[src/rtl/ac_stream_arbiter.sv]
// Round-robin arbiter merging the a- and c-streams onto one tagged write port with burst grants.
// Latency: 1 cycle from accepted beat to out_valid; each grant costs one IDLE cycle.
// Backpressure: a single output slot; upstream ready drops while the slot is full and out_rdy is low.

package ising_config;
  localparam int num_bits = 8;
endpackage

module ac_stream_arbiter
  import ising_config::*;
#(
  parameter int burst_len = 4,
  parameter int cnt_width = 16
) (
  input  logic                 clk,
  input  logic                 rst,
  input  logic                 clr,
  input  logic [num_bits-1:0]  a_data,
  input  logic                 a_valid,
  output logic                 a_rdy,
  input  logic [num_bits-1:0]  c_data,
  input  logic                 c_valid,
  output logic                 c_rdy,
  output logic [num_bits-1:0]  out_data,
  output logic                 out_sel,
  output logic                 out_valid,
  input  logic                 out_rdy,
  output logic [cnt_width-1:0] a_count,
  output logic [cnt_width-1:0] c_count,
  output logic                 busy
);

  // Beat counter only needs to hold 0..burst_len-1; it returns to 0 on the last beat.
  localparam int bw = (burst_len > 1) ? $clog2(burst_len) : 1;
  localparam logic [bw-1:0] last_beat = bw'(burst_len - 1);

  typedef enum logic [1:0] {
    IDLE    = 2'd0,
    GRANT_A = 2'd1,
    GRANT_C = 2'd2
  } state_t;

  state_t        state;
  logic          rr_ptr;     // 0: a preferred on the next contended grant, 1: c preferred
  logic [bw-1:0] beat_cnt;
  logic          slot_free;
  logic          xfer_a;
  logic          xfer_c;

  assign slot_free = !out_valid || out_rdy;
  assign a_rdy     = (state == GRANT_A) && slot_free;
  assign c_rdy     = (state == GRANT_C) && slot_free;
  assign xfer_a    = a_valid && a_rdy;
  assign xfer_c    = c_valid && c_rdy;
  assign busy      = (state != IDLE) || out_valid;

  // Grant FSM: round-robin on contention, burst-limited, releases early when the other side waits.
  always_ff @(posedge clk or negedge rst) begin
    if (!rst) begin
      state    <= IDLE;
      rr_ptr   <= 1'b0;
      beat_cnt <= '0;
    end else if (clr) begin
      state    <= IDLE;
      rr_ptr   <= 1'b0;
      beat_cnt <= '0;
    end else begin
      case (state)
        IDLE: begin
          beat_cnt <= '0;
          if (a_valid && c_valid) begin
            state  <= rr_ptr ? GRANT_C : GRANT_A;
            rr_ptr <= ~rr_ptr;
          end else if (a_valid) begin
            state <= GRANT_A;
          end else if (c_valid) begin
            state <= GRANT_C;
          end
        end
        GRANT_A: begin
          if (xfer_a) begin
            if (beat_cnt == last_beat) begin
              state    <= IDLE;
              beat_cnt <= '0;
            end else begin
              beat_cnt <= beat_cnt + 1'b1;
            end
          end else if (!a_valid && c_valid) begin
            state    <= IDLE;
            beat_cnt <= '0;
          end
        end
        GRANT_C: begin
          if (xfer_c) begin
            if (beat_cnt == last_beat) begin
              state    <= IDLE;
              beat_cnt <= '0;
            end else begin
              beat_cnt <= beat_cnt + 1'b1;
            end
          end else if (!c_valid && a_valid) begin
            state    <= IDLE;
            beat_cnt <= '0;
          end
        end
        default: begin
          state    <= IDLE;
          beat_cnt <= '0;
        end
      endcase
    end
  end

  // Output slot: load on transfer, drain when downstream takes it, otherwise hold stable.
  always_ff @(posedge clk or negedge rst) begin
    if (!rst) begin
      out_data  <= '0;
      out_sel   <= 1'b0;
      out_valid <= 1'b0;
    end else if (clr) begin
      out_data  <= '0;
      out_sel   <= 1'b0;
      out_valid <= 1'b0;
    end else if (xfer_a) begin
      out_data  <= a_data;
      out_sel   <= 1'b0;
      out_valid <= 1'b1;
    end else if (xfer_c) begin
      out_data  <= c_data;
      out_sel   <= 1'b1;
      out_valid <= 1'b1;
    end else if (out_rdy) begin
      out_valid <= 1'b0;
    end
  end

  // Per-stream accepted-beat counters, saturating at all-ones for software readback.
  always_ff @(posedge clk or negedge rst) begin
    if (!rst) begin
      a_count <= '0;
      c_count <= '0;
    end else if (clr) begin
      a_count <= '0;
      c_count <= '0;
    end else begin
      if (xfer_a && (a_count != '1)) a_count <= a_count + 1'b1;
      if (xfer_c && (c_count != '1)) c_count <= c_count + 1'b1;
    end
  end

endmodule
[config.mk]
export PLATFORM = asap7
export DESIGN_NAME = ac_stream_arbiter
export DESIGN_NICKNAME = d
export VERILOG_FILES = /design/src/rtl/ac_stream_arbiter.sv
export SDC_FILE = /design/constraint.sdc
export NUM_CORES = 1
export LEC_CHECK = 0
export ABC_AREA = 1
export BUFFER_PORTS_ARGS = -buffer_cell BUFx3_ASAP7_75t_R
export CORE_MARGIN = 1
export CORE_UTILIZATION = 50
export CORNER = BC
export CTS_BUF_LIST = BUFx4_ASAP7_75t_R BUFx8_ASAP7_75t_R
export DETAILED_ROUTE_END_ITERATION = 8
export PLACE_DENSITY = 0.74
export SLEW_MARGIN = 40
export SYNTH_ARGS = -nofsm -noshare
export SYNTH_HDL_FRONTEND = slang
export SYNTH_SLANG_ARGS = --single-unit
[constraint.sdc]
# times in ps, capacitances in fF
create_clock -name clk -period 260 [get_ports clk]
set_input_delay 13 -clock clk [delete_from_list [all_inputs] [get_ports clk]]
set_output_delay 13 -clock clk [all_outputs]
set_load 3 [all_outputs]
* Yosys cells after proc, flatten, opt, wreduce, memory -nomap -nowiden
Index checks and enable logic that the tools add are counted.
** Storage, ports and cells
- Word-level logic and storage cells :: 78
- Bits of input ports :: 22
- Output and inout port bits :: 45
- Register bits :: 47
** Operators by class
- Multiplexer cells :: 33
- Reductions and logical operators :: 25
- $add $sub $neg :: 3
- Equality and inequality tests :: 8
- Bitwise operators :: 1
** Operators with widths (number)
- $mux W16 :: 4
- $add A16 B1 Y16 const B :: 2
- $ne A16 B16 Y1 const B :: 2
- $mux W2 :: 14
- $mux W8 :: 3
- $mux W1 :: 10
- $reduce_bool A2 Y1 :: 5
- $logic_and A1 B1 Y1 :: 9
- $ne A4 B3 Y1 const B :: 2
- $pmux W2 S3 :: 1
- $ne A5 B5 Y1 const B :: 1
- $eq A2 B2 Y1 const B :: 2
- $pmux W2 S2 :: 1
- $reduce_and A2 Y1 :: 2
- $reduce_bool A4 Y1 :: 1
- $logic_not A1 Y1 :: 3
- $reduce_and A3 Y1 :: 1
- $reduce_bool A3 Y1 :: 1
- $add A2 B1 Y2 const B :: 1
- $eq A2 B1 Y1 const B :: 1
- $logic_not A2 Y1 :: 1
- $logic_or A1 B1 Y1 :: 2
- $not A1 Y1 :: 1

* Logic depth before layout (Yosys ltp)
Gate-level depths: netlist (run 1).
- Depth in word-level cells :: 7
- Depth in mapped cells :: 9
- Mapped depth without buffers :: 8

* Least setup slack after synthesis (run 1)
OpenSTA, ideal clock, no wires.
- Path kind :: register to register
- From :: register c_count[0]
- To :: register c_count[10]
- Period minus slack after synthesis :: 204.8 ps
- Data arrival time :: 189.4 ps
- Path slack :: 55.2 ps
- Path buffers :: 0
- Library setup time :: 15.4 ps
- Cell stages (with the launch flop) :: 8
- Data required time :: 244.6 ps
- Cell sequence :: DFFASRHQNx1 > NOR2x2 > AND2x2 > NAND2x1 > NOR2x1 > AOI21x1 > NAND2x2 > OAI21x1
** Between the ends
- Longest elaborated chain between the ends :: 3
- Elaborated cells on any way between the ends :: 6
- Classes of those cells :: add/sub: 1; eq/ne: 1; mux: 2; reduce/logical: 2
** Ends and longest elaborated chain
- from (decl) :: RTL line 29 : output logic [cnt_width-1:0] c_count,
- from (signal assigned) :: RTL line 147 : if (xfer_c && (c_count != '1)) c_count <= c_count + 1'b1;
- $add A16 B1 Y16 or $ne A16 B16 Y1 (tied branches) :: RTL line 147
- $mux W16 or $logic_and A1 B1 Y1 (tied branches) :: RTL line 147
- $mux W16 or $reduce_bool A2 Y1 (tied branches)
Several ways; a longest one is shown, not always the timed one. The select of a mux whose other input is x is not followed.
A chain may end at the register's enable or synchronous reset.

* Worst setup path after layout (run 1)
- From :: register state[0]
- To :: register a_count[2]
** Between the ends
- Longest elaborated chain between the ends :: 5
** Ends and longest elaborated chain
- from (decl) :: RTL line 43 : state_t state;
- from (signal assigned) :: RTL line 72 : state <= rr_ptr ? GRANT_C : GRANT_A;
- $eq A2 B1 Y1 :: RTL line 51 : assign a_rdy = (state == GRANT_A) && slot_free;
- $logic_and A1 B1 Y1 :: RTL line 51
- $logic_and A1 B1 Y1 :: RTL line 53 : assign xfer_a = a_valid && a_rdy;
- $logic_and A1 B1 Y1 :: RTL line 146 : if (xfer_a && (a_count != '1)) a_count <= a_count + 1'b1;
- $reduce_bool A2 Y1 (no line)
- to (signal assigned) :: RTL line 146
- to (decl) :: RTL line 28 : output logic [cnt_width-1:0] a_count,
No other way between the ends.

==> qor.yml, run 1 <==
status:
  status: "complete, no violations"
global_route:
  grt_pass1_wl_um: 1533
  grt_max_degree: 39
  gr-usage-all-layers_pct: 8.540
  gr-total-overflow: 0
  grt_pass1_vias: 3376
yosys:
  synthFlopType: "DFFASRHQNx1"
  seq_area_frac_synth_pct: 38.06
  yosys.area.top_type: "DFFASRHQNx1"
  ys_warn_count: 1
  synth_top_area_share_pct: 38.06
  synth_area_um2: 46.82
  ys_ff_latch: 47
  synthMostInstantiatedCell: "INVx1"
  yosys.cell_types.count: 24
  synth_cells: 346
  avgSynthCellArea_um2: 0.1353
  netlist_top_cells_area: "DFFASRHQNx1 38%, NAND2x1 9.0%, OAI21x1 8.7%, AOI21x1 6.2%, NOR2x1 6.0%"
  yosys-top-cells-count: "52 x INVx1, 48 x NAND2x1, 47 x DFFASRHQNx1"
  async_reset_ff_share_pct: 100.0
finish:
  antenna_cells: 0
  finalNonFillerCells: 571
  regArea_um2: 17.82
  drive_gt1_share_pct: 33.53
  areaGrowthSynthToFinish_pct: 28.37
  fillers: 511
  multi_input_area_um2: 25.54
  layout.nets: 522
route:
  route.detailed.drc: 0
  dr.pass1.iters: 3
  drtIter0Drc: 105
  wl_per_cell_um: 1.580
  wl_um: 902
  vias_per_cell: 5.939
  vias: 3391
  final_antenna_net_count: 0
critical_path:
  critPathCaptureType: "flip-flop"
  r2r_end: "a_count[2]"
  critPathMaxFanout: 10
  critical_path_required_ps: 293
  critPathKind: "reg -> reg"
  worst_setup_path_start_kind: "flip-flop"
  r2r-start: "state[0]"
  reg2reg_depth: 9
  reg2reg_slack_ps: 27
  crit_start: "state[0]"
  crit_arrival_ps: 266
floorplan:
  coreArea_um2: 90.83
  dieArea_um2: 136.3
  num_rows: 35
  die_height_um: 11.68
  initial_core_util_pct: 51.54
  die_w_um: 11.68
  ios: 67
worst_hold_path:
  hold_start: "c_data[3]"
  timing.hold.worst.class: "in -> reg"
  holdPathEnd: "out_data[3]"
  holdPathStages: 5
clocking:
  cts_buffer_depth: 2
  cts_setup_buffers: 0
  numCtsBuffers: 5
  clk_pin_slew_ps: 22
  cts_max_level: 2
  cts_tree: "built"
  clk_latency_ps: 44
  cts.sink_count: 47
  cts-root-buf: "BUFx4"
placement:
  hpwl_um: 680.2
  dp_cells: 524
  place_congestion: 0.5234
  numPortBuffers: 66
sta:
  relSlewSlack_pct: 61.20
  maxSlewViolCount: 0
  final-setup-viol-count: 0
  timing.final.crit_share_pct: 89.63
  rsz0062_at_grt: "false"
  fin_setup_tns_ps: 0
  fin_crit_ps: 233.0
  skew_ps: 3.507
  worstMarginPinSlew_ps: 124.2
  hold_viol_final: 0
  max_freq_ghz: 4.291
power:
  powerDensity_nw_per_um2: 11550
  ir_drop_uv: 4533
  leakagePower_nw: 30.46
flow_run:
  drv_cap: 0
==> sequential cells by signal, summed over array words and instances, names as in the netlist <==
signal	cells
rr_ptr	1
out_data	8
c_count	16
beat_cnt	2
a_count	16
out_valid	1
out_sel	1
state	2
==> layer usage <==
| metal | global-route usage [%] | up-vias | wire length, µm | share of wire (%) |
|---|---|---|---|---|
| M4 | 2.542 | 43 | 79 | 8.8 |
| M7 | 0 | - | 0 | 0 |
| M1 | - | 1355 | - | - |
| M6 | 0 | 0 | 0 | 0 |
| M5 | 2.388 | 0 | 36 | 4.0 |
| M2 | 18.97 | 1824 | 335 | 37 |
| M3 | 17.65 | 169 | 451 | 50 |
==> cell families (layout without fill, tap and decap cells) <==
family,Yosys count,count (layout),share of synthesized area [%]
buf+inv,67,176,7.287
xor+xnor,14,14,4.796
simple gates,129,129,28.34
compound gates,88,88,21.43
flops,47,47,38.06
other cells,1,47,0.09343
==> layout by cell type (no fill, tap or decap), types with 8 or more instances in the layout <==
| master | Yosys | final |
|---|---|---|
| BUFx3 | 3 | 71 |
| INVx1 | 52 | 52 |
| NAND2x1 | 48 | 48 |
| DFFASRHQNx1 | 47 | 47 |
| TIEHIx1 | 1 | 47 |
| BUFx2 | 6 | 39 |
| OAI21x1 | 35 | 35 |
| NOR2x1 | 32 | 32 |
| AOI21x1 | 25 | 25 |
| AO21x1 | 15 | 15 |
| XOR2x2 | 14 | 14 |
| AND2x2 | 12 | 12 |
| NAND3x1 | 12 | 12 |
| NOR2x2 | 8 | 8 |
| OAI22x1 | 8 | 8 |
==> critical path, stage by stage (launching register included) <==
cell	delay (ps)
DFFASRHQNx1	56
INVx2	14
NAND2x2	14
NOR2x2	20
NAND2x2	22
AOI21x1	30
BUFx3	29
NAND2x1	14
NAND2x1	9
AOI21x1	11
==> metrics by stage <==
stage               utilization (%)  hold slack, ps  worst slack (ps)  power [mW]  area [µm²]
finish                        66.16          0.9290             26.97      0.6943       60.10
CTS                           66.16          0.2745             28.55      0.6964       60.10
global route                  66.16          0.5655             17.14      0.7195       60.10
detailed placement            62.07           27.09             29.32      0.5084       56.38
global placement              62.07           26.88             35.44      0.5060       56.38
floorplan                         -          -3.904             55.19      0.4341       48.83
==> report_power, final <==
group	internal, mW	total, mW	switching, mW
registers	0.196	0.225	0.0290
clock network	0.0695	0.166	0.0970
logic	0.126	0.303	0.177
total	0.392	0.694	0.303
==> what timing repair did <==
| item | 4_1_cts | 5_1_grt |
|---|---|---|
| hold endpoints to repair | 66 | 0 |
| hold buffers | 39 | 0 |
| gates resized for setup | 0 | 0 |
==> final cells by class <==
| cell class | instances | area share [%] |
|---|---|---|
| Sequential cell | 47 | 29.65 |
| Clock inverter | 2 | 0.3154 |
| Multi-Input combinational cell | 231 | 42.50 |
| Inverter | 57 | 4.270 |
| Timing Repair Buffer | 111 | 15.31 |
| Clock buffer | 6 | 1.140 |
| Tap cell | 70 | 3.396 |
| Tie cell | 47 | 3.421 |
==> worst max path at each step <==
| stage | depth (start not counted) | to | slack (ps) |
|---|---|---|---|
| CTS | 9 | a_count[2] | 29 |
| global placement | 9 | a_count[2] | 35 |
| floorplan | 7 | c_count[10] | 55 |
| finish | 9 | a_count[2] | 27 |
| detailed placement | 9 | a_count[2] | 29 |
| global route | 9 | a_count[2] | 17 |
No activity file was read; power rests on OpenSTA's default activity.
==> run 2: changes to the inputs <==
--- a/config.mk
+++ b/config.mk
@@ -7,6 +7,7 @@
 export LEC_CHECK = 0
 export ABC_AREA = 1
 export BUFFER_PORTS_ARGS = -buffer_cell BUFx3_ASAP7_75t_R
+export CORE_ASPECT_RATIO = 0.7
 export CORE_MARGIN = 1
 export CORE_UTILIZATION = 50
 export CORNER = BC
==> qor.yml, run 2 (synthesized netlist as in run 1, its figures left out) <==
sta:
  worstMarginPinSlew_ps: 108.7  # was 124.2 ps
  final-setup-viol-count: 0  # unchanged
  relSlewSlack_pct: 66.04  # was 61.20%
  timing.final.crit_share_pct: 88.62  # was 89.63%
  fin_crit_ps: 230.4  # was 233.0 ps
  maxSlewViolCount: 0  # unchanged
  fin_setup_tns_ps: 0  # unchanged
  skew_ps: 3.005  # was 3.507 ps
  hold_viol_final: 0  # unchanged
  rsz0062_at_grt: "false"  # unchanged
  max_freq_ghz: 4.340  # was 4.291 GHz
  whs_ps: 1.145  # was 0.9290 ps
  fin_ws_ps: 29.58  # was 26.97 ps
clocking:
  cts_max_level: 2  # unchanged
  cts-root-buf: "BUFx4"  # unchanged
  cts_buffer_depth: 2  # unchanged
  cts_setup_buffers: 0  # unchanged
  clk_latency_ps: 44  # about the same
  cts.sink_count: 47  # unchanged
  clk_pin_slew_ps: 21  # was 22 ps
  numCtsBuffers: 5  # unchanged
  cts_tree: "built"  # unchanged
route:
  drtIter0Drc: 68  # was 105
  final_antenna_net_count: 0  # unchanged
  vias_per_cell: 6.254  # was 5.939
  wl_per_cell_um: 1.654  # was 1.580 µm
  wl_um: 923  # was 902 µm
  dr.max_layer_used: "M5"  # unchanged
  wl_m4_um: 102  # was 79 µm
  routedLengthm2_um: 341  # was 335 µm
  dr.pass1.iters: 2  # was 3
  vias: 3490  # was 3391
  route.detailed.drc: 0  # unchanged
  wl_m3_um: 436  # was 451 µm
power:
  p_total_uw: 669.8  # was 694.3 µW
  ir_drop_uv: 3649  # was 4533 µV
  powerDensity_nw_per_um2: 11260  # was 11550 nW/µm²
  leakagePower_nw: 30.14  # was 30.46 nW
finish:
  fillers: 500  # was 511
  final_common_cell: "BUFx3"  # unchanged
  reg_top3: "a_count: 16 flops, c_count: 16 flops, out_data: 8 flops"  # unchanged
  postLayoutCellArea_um2: 59.49  # was 60.10 µm²
  finalNonFillerCells: 558  # was 571
  antenna_cells: 0  # unchanged
  drive_gt1_share_pct: 33.40  # was 33.53%
  finish.utilization_pct: 66.05  # was 66.16%
  final_cell_mix: "72 x BUFx3, 52 x INVx1, 48 x NAND2x1, 47 x DFFASRHQNx1, 47 x TIEHIx1"  # was 71 x BUFx3, 52 x INVx1, 48 x NAND2x1, 47 x DFFASRHQNx1, 47 x TIEHIx1
  areaGrowthSynthToFinish_pct: 27.06  # was 28.37%
  layout.nets: 522  # unchanged
floorplan:
  die_w_um: 13.57  # was 11.68 µm
  dieArea_um2: 136.9  # was 136.3 µm²
  coreArea_um2: 90.06  # was 90.83 µm²
  initial_core_util_pct: 51.98  # was 51.54%
  ios: 67  # unchanged
  num_rows: 29  # was 35
  die_height_um: 10.10  # was 11.68 µm
critical_path:
  worst_setup_path_start_kind: "flip-flop"  # unchanged
  critical_path_required_ps: 291  # was 293 ps
  critPathKind: "reg -> reg"  # unchanged
  critPathCaptureType: "flip-flop"  # unchanged
  crit_arrival_ps: 261  # was 266 ps
  critPathMaxFanout: 10  # unchanged
placement:
  place_area_um2: 55.97  # was 56.38 µm²
  hpwl_um: 690.5  # was 680.2 µm
  numPortBuffers: 66  # unchanged
  pre_cts_ws_ps: 41.74  # was 29.32 ps
  place_congestion: 0.5209  # was 0.5234
  dp_cells: 512  # was 524
global_route:
  grt_pass1_vias: 3385  # was 3376
  grt_pass1_wl_um: 1537  # was 1533 µm
  gr-usage-all-layers_pct: 8.782  # was 8.540%
  grt_max_degree: 34  # was 39
  gr-total-overflow: 0  # unchanged
flow_run:
  drv_cap: 0  # unchanged
worst_hold_path:
  timing.hold.worst.class: "in -> reg"  # unchanged
status:
  status: "complete, no violations"  # unchanged
## run 2: cell types whose count changed in the layout (fill, tap and decap cells not counted), sizes merged
cell	before	now
BUF	117	116
## run 2: metal layers
layer	up-vias	track usage (%)
M6	0	0
M4	55	3.008
M3	218	16.67
M7	-	0
M1	1354	-
M5	0	2.995
M2	1863	20.51
## run 2: report_power, final
part	internal, mW	total (mW)	switching (mW)
Combinational	0.125	0.302	0.177
Sequential	0.196	0.226	0.0294
Clock	0.0510	0.143	0.0915
## run 2: final timing paths
check	start	end	slack (ps)	depth (start not counted)
worst max-delay path	state[0]	out_data[6]	30	8
min in group asynchronous	rst	beat_cnt[0]	3	4
worst min-delay path	out_rdy	out_valid	1	4
max in group asynchronous	rst	a_count[2]	186	5
worst max register to register	state[0]	out_data[6]	30	8
worst min register to register	out_data[2]	out_data[2]	40	1
## run 2: repair_timing
item                                    4_1_cts  5_1_grt
hold buffers                                 39        0
endpoints found under the setup margin        0        0
hold endpoints to repair                     66        0
resized for setup                             0        0
## run 2: layout make-up
class | count | area (µm²) | area share [%]
inverter | 57 | 2.566 | 4.314
tie | 47 | 2.056 | 3.456
tap | 58 | 1.691 | 2.843
multi-input combinational | 231 | 25.54 | 42.94
clock inverter | 2 | 0.1604 | 0.2696
clock buffer | 5 | 0.5103 | 0.8578
sequential | 47 | 17.82 | 29.95
timing repair buffer | 111 | 9.142 | 15.37
## run 2: critical path, cell delays in order (launching register included)
cell         delay, ps
DFFASRHQNx1         56
INVx2               14
NAND2x2             14
NOR2x2              20
NAND2x2             20
AND2x2              21
NAND2x1             29
OAI22x1             21
BUFx2               17
==> run 3: changes to the inputs <==
--- a/config.mk
+++ b/config.mk
@@ -14,6 +14,7 @@
 export CTS_BUF_LIST = BUFx4_ASAP7_75t_R BUFx8_ASAP7_75t_R
 export DETAILED_ROUTE_END_ITERATION = 8
 export PLACE_DENSITY = 0.74
+export REMOVE_ABC_BUFFERS = 1
 export SLEW_MARGIN = 40
 export SYNTH_ARGS = -nofsm -noshare
 export SYNTH_HDL_FRONTEND = slang
==> qor.yml, run 3 (synthesized netlist as in run 1, its figures left out) <==
status:
  status: "complete, no violations"  # unchanged
clocking:
  cts_resized: 0  # unchanged
  numCtsBuffers: 5  # unchanged
  cts_max_level: 2  # unchanged
  clk_pin_slew_ps: 22  # was 21 ps
  cts_hold_buf: 40  # was 39
  cts_setup_buffers: 0  # unchanged
  cts-root-buf: "BUFx4"  # unchanged
  cts.sink_count: 47  # unchanged
  cts_buffer_depth: 2  # unchanged
  cts_tree: "built"  # unchanged
  clk_latency_ps: 44  # about the same
route:
  route.detailed.drc: 0  # unchanged
  wl_per_cell_um: 1.694  # was 1.654 µm
  vias_per_cell: 6.313  # was 6.254
  wl_m4_um: 86  # was 102 µm
  wl_m3_um: 440  # was 436 µm
  routedLengthm2_um: 379  # was 341 µm
  drtIter0Drc: 75  # was 68
  wl_um: 947  # was 923 µm
  dr.pass1.iters: 3  # was 2
  vias: 3529  # was 3490
  final_antenna_net_count: 0  # unchanged
floorplan:
  num_rows: 29  # unchanged
  die_height_um: 10.10  # unchanged
  dieArea_um2: 136.9  # unchanged
  die_w_um: 13.57  # unchanged
  coreArea_um2: 90.06  # unchanged
  ios: 67  # unchanged
  initial_core_util_pct: 51.98  # unchanged
critical_path:
  reg2reg_depth: 9  # was 8
  worst_setup_path_start_kind: "flip-flop"  # unchanged
  crit_start: "state[0]"  # unchanged
  critPathCaptureType: "flip-flop"  # unchanged
  crit_arrival_ps: 278  # was 261 ps
  critPathKind: "reg -> reg"  # unchanged
  r2r-start: "state[0]"  # unchanged
  critical_path_required_ps: 292  # was 291 ps
  critPathMaxFanout: 11  # was 10
  r2r_end: "out_data[1]"  # was out_data[6]
  reg2reg_slack_ps: 14  # was 30 ps
global_route:
  gr-total-overflow: 0  # unchanged
  grt_pass1_vias: 3424  # was 3385
  gr-usage-all-layers_pct: 8.866  # was 8.782%
  grt_max_degree: 47  # was 34
  grt_pass1_wl_um: 1546  # was 1537 µm
finish:
  multi_input_area_um2: 25.54  # unchanged
  drive_gt1_share_pct: 33.53  # was 33.40%
  fillers: 492  # was 500
  layout.nets: 522  # unchanged
  final_cell_mix: "69 x BUFx3, 52 x INVx1, 48 x NAND2x1, 47 x DFFASRHQNx1, 47 x TIEHIx1"  # was 72 x BUFx3, 52 x INVx1, 48 x NAND2x1, 47 x DFFASRHQNx1, 47 x TIEHIx1
  reg_top3: "a_count: 16 flops, c_count: 16 flops, out_data: 8 flops"  # unchanged
  final_common_cell: "BUFx3"  # unchanged
  antenna_cells: 0  # unchanged
  regArea_um2: 17.82  # unchanged
  areaGrowthSynthToFinish_pct: 27.56  # was 27.06%
sta:
  fin_ws_ps: 14.11  # was 29.58 ps
  fin_crit_ps: 245.9  # was 230.4 ps
  max_freq_ghz: 4.067  # was 4.340 GHz
  maxSlewViolCount: 0  # unchanged
  rsz0062_at_grt: "false"  # unchanged
  fin_setup_tns_ps: 0  # unchanged
  timing.final.crit_share_pct: 94.57  # was 88.62%
  worstMarginPinSlew_ps: 166.7  # was 108.7 ps
  skew_ps: 3.061  # was 3.005 ps
  hold_viol_final: 0  # unchanged
  relSlewSlack_pct: 47.90  # was 66.04%
  final-setup-viol-count: 0  # unchanged
worst_hold_path:
  holdPathStages: 4  # unchanged
  holdPathEnd: "out_valid"  # unchanged
  timing.hold.worst.class: "in -> reg"  # unchanged
  hold_start: "out_rdy"  # unchanged
placement:
  pre_cts_ws_ps: 35.43  # was 41.74 ps
  numPortBuffers: 66  # unchanged
  hpwl_um: 706.8  # was 690.5 µm
  place_congestion: 0.5257  # was 0.5209
power:
  clkPwrFrac_pct: 22.9  # was 21.3%
  p_total_uw: 687.9  # was 669.8 µW
  sw_frac_of_total_pct: 45.08  # was 44.42%
  p_int_uw: 377.8  # was 372.3 µW
  powerDensity_nw_per_um2: 11520  # was 11260 nW/µm²
  leakagePower_nw: 30.46  # was 30.14 nW
  seqPwrFrac_pct: 32.7  # was 33.7%
  combPwrFrac_pct: 44.3  # was 45.0%
  power.switching_uw: 310.1  # was 297.5 µW
  ir_drop_uv: 3263  # was 3649 µV
flow_run:
  drv_cap: 0  # unchanged
-- run 3: worst max-delay path by stage --
stage               depth (start not counted)     endpoint
global placement                            8  out_data[5]
CTS                                         9  out_data[2]
finish                                      9  out_data[1]
detailed placement                          8  out_data[4]
global route                                9  out_data[1]
floorplan                                   8  a_count[10]
-- run 3: power groups by stage --
stage                     clock network (mW)  registers (mW)  logic (mW)
after CTS                              0.160           0.225       0.305
after global placement                     0           0.230       0.279
after global routing                   0.168           0.227       0.318
final                                  0.158           0.225       0.305
after floorplan                            0           0.228       0.195
after detailed placement                   0           0.231       0.280
-- run 3: layout make-up --
cell class	instances	share of cell area [%]
clock inverters	3	0.4883
repair buffers	111	15.48
multi-input cells	231	42.77
flip-flops and latches	47	29.83
tie cells	47	3.442
inverters	57	4.297
clock buffers	5	0.8545
well taps	58	2.832
-- run 3: routing by layer --
metal | vias to the layer above | track usage, % | share of wire, %
M2 | 1946 | 21.39 | 40
M3 | 175 | 16.76 | 46
M4 | 53 | 2.448 | 9.1
M6 | 0 | 0 | 0
M1 | 1355 | - | -
M5 | 0 | 2.900 | 4.3
M7 | - | 0 | 0
-- run 3: worst max-delay path, cell delays in order (launching register included) --
cell and delay, ps:
DFFASRHQNx1 55, INVx2 14, NAND2x2 13, NOR2x2 20, NAND2x2 14, BUFx3 25, AND2x2 22, NAND2x1 29
OAI22x1 20, BUFx2 17
-- run 3: per-stage QoR --
stage	instances	utilization, %	hold WS [ps]	instance area (µm²)
2_1_floorplan	382	-	-3.904	47.98
3_3_place_gp	511	62.18	26.77	56.00
3_5_place_dp	511	62.18	27.26	56.00
4_1_cts	559	66.31	0.3026	59.72
5_1_grt	559	66.31	0.5454	59.72
6_report	559	66.31	1.393	59.72
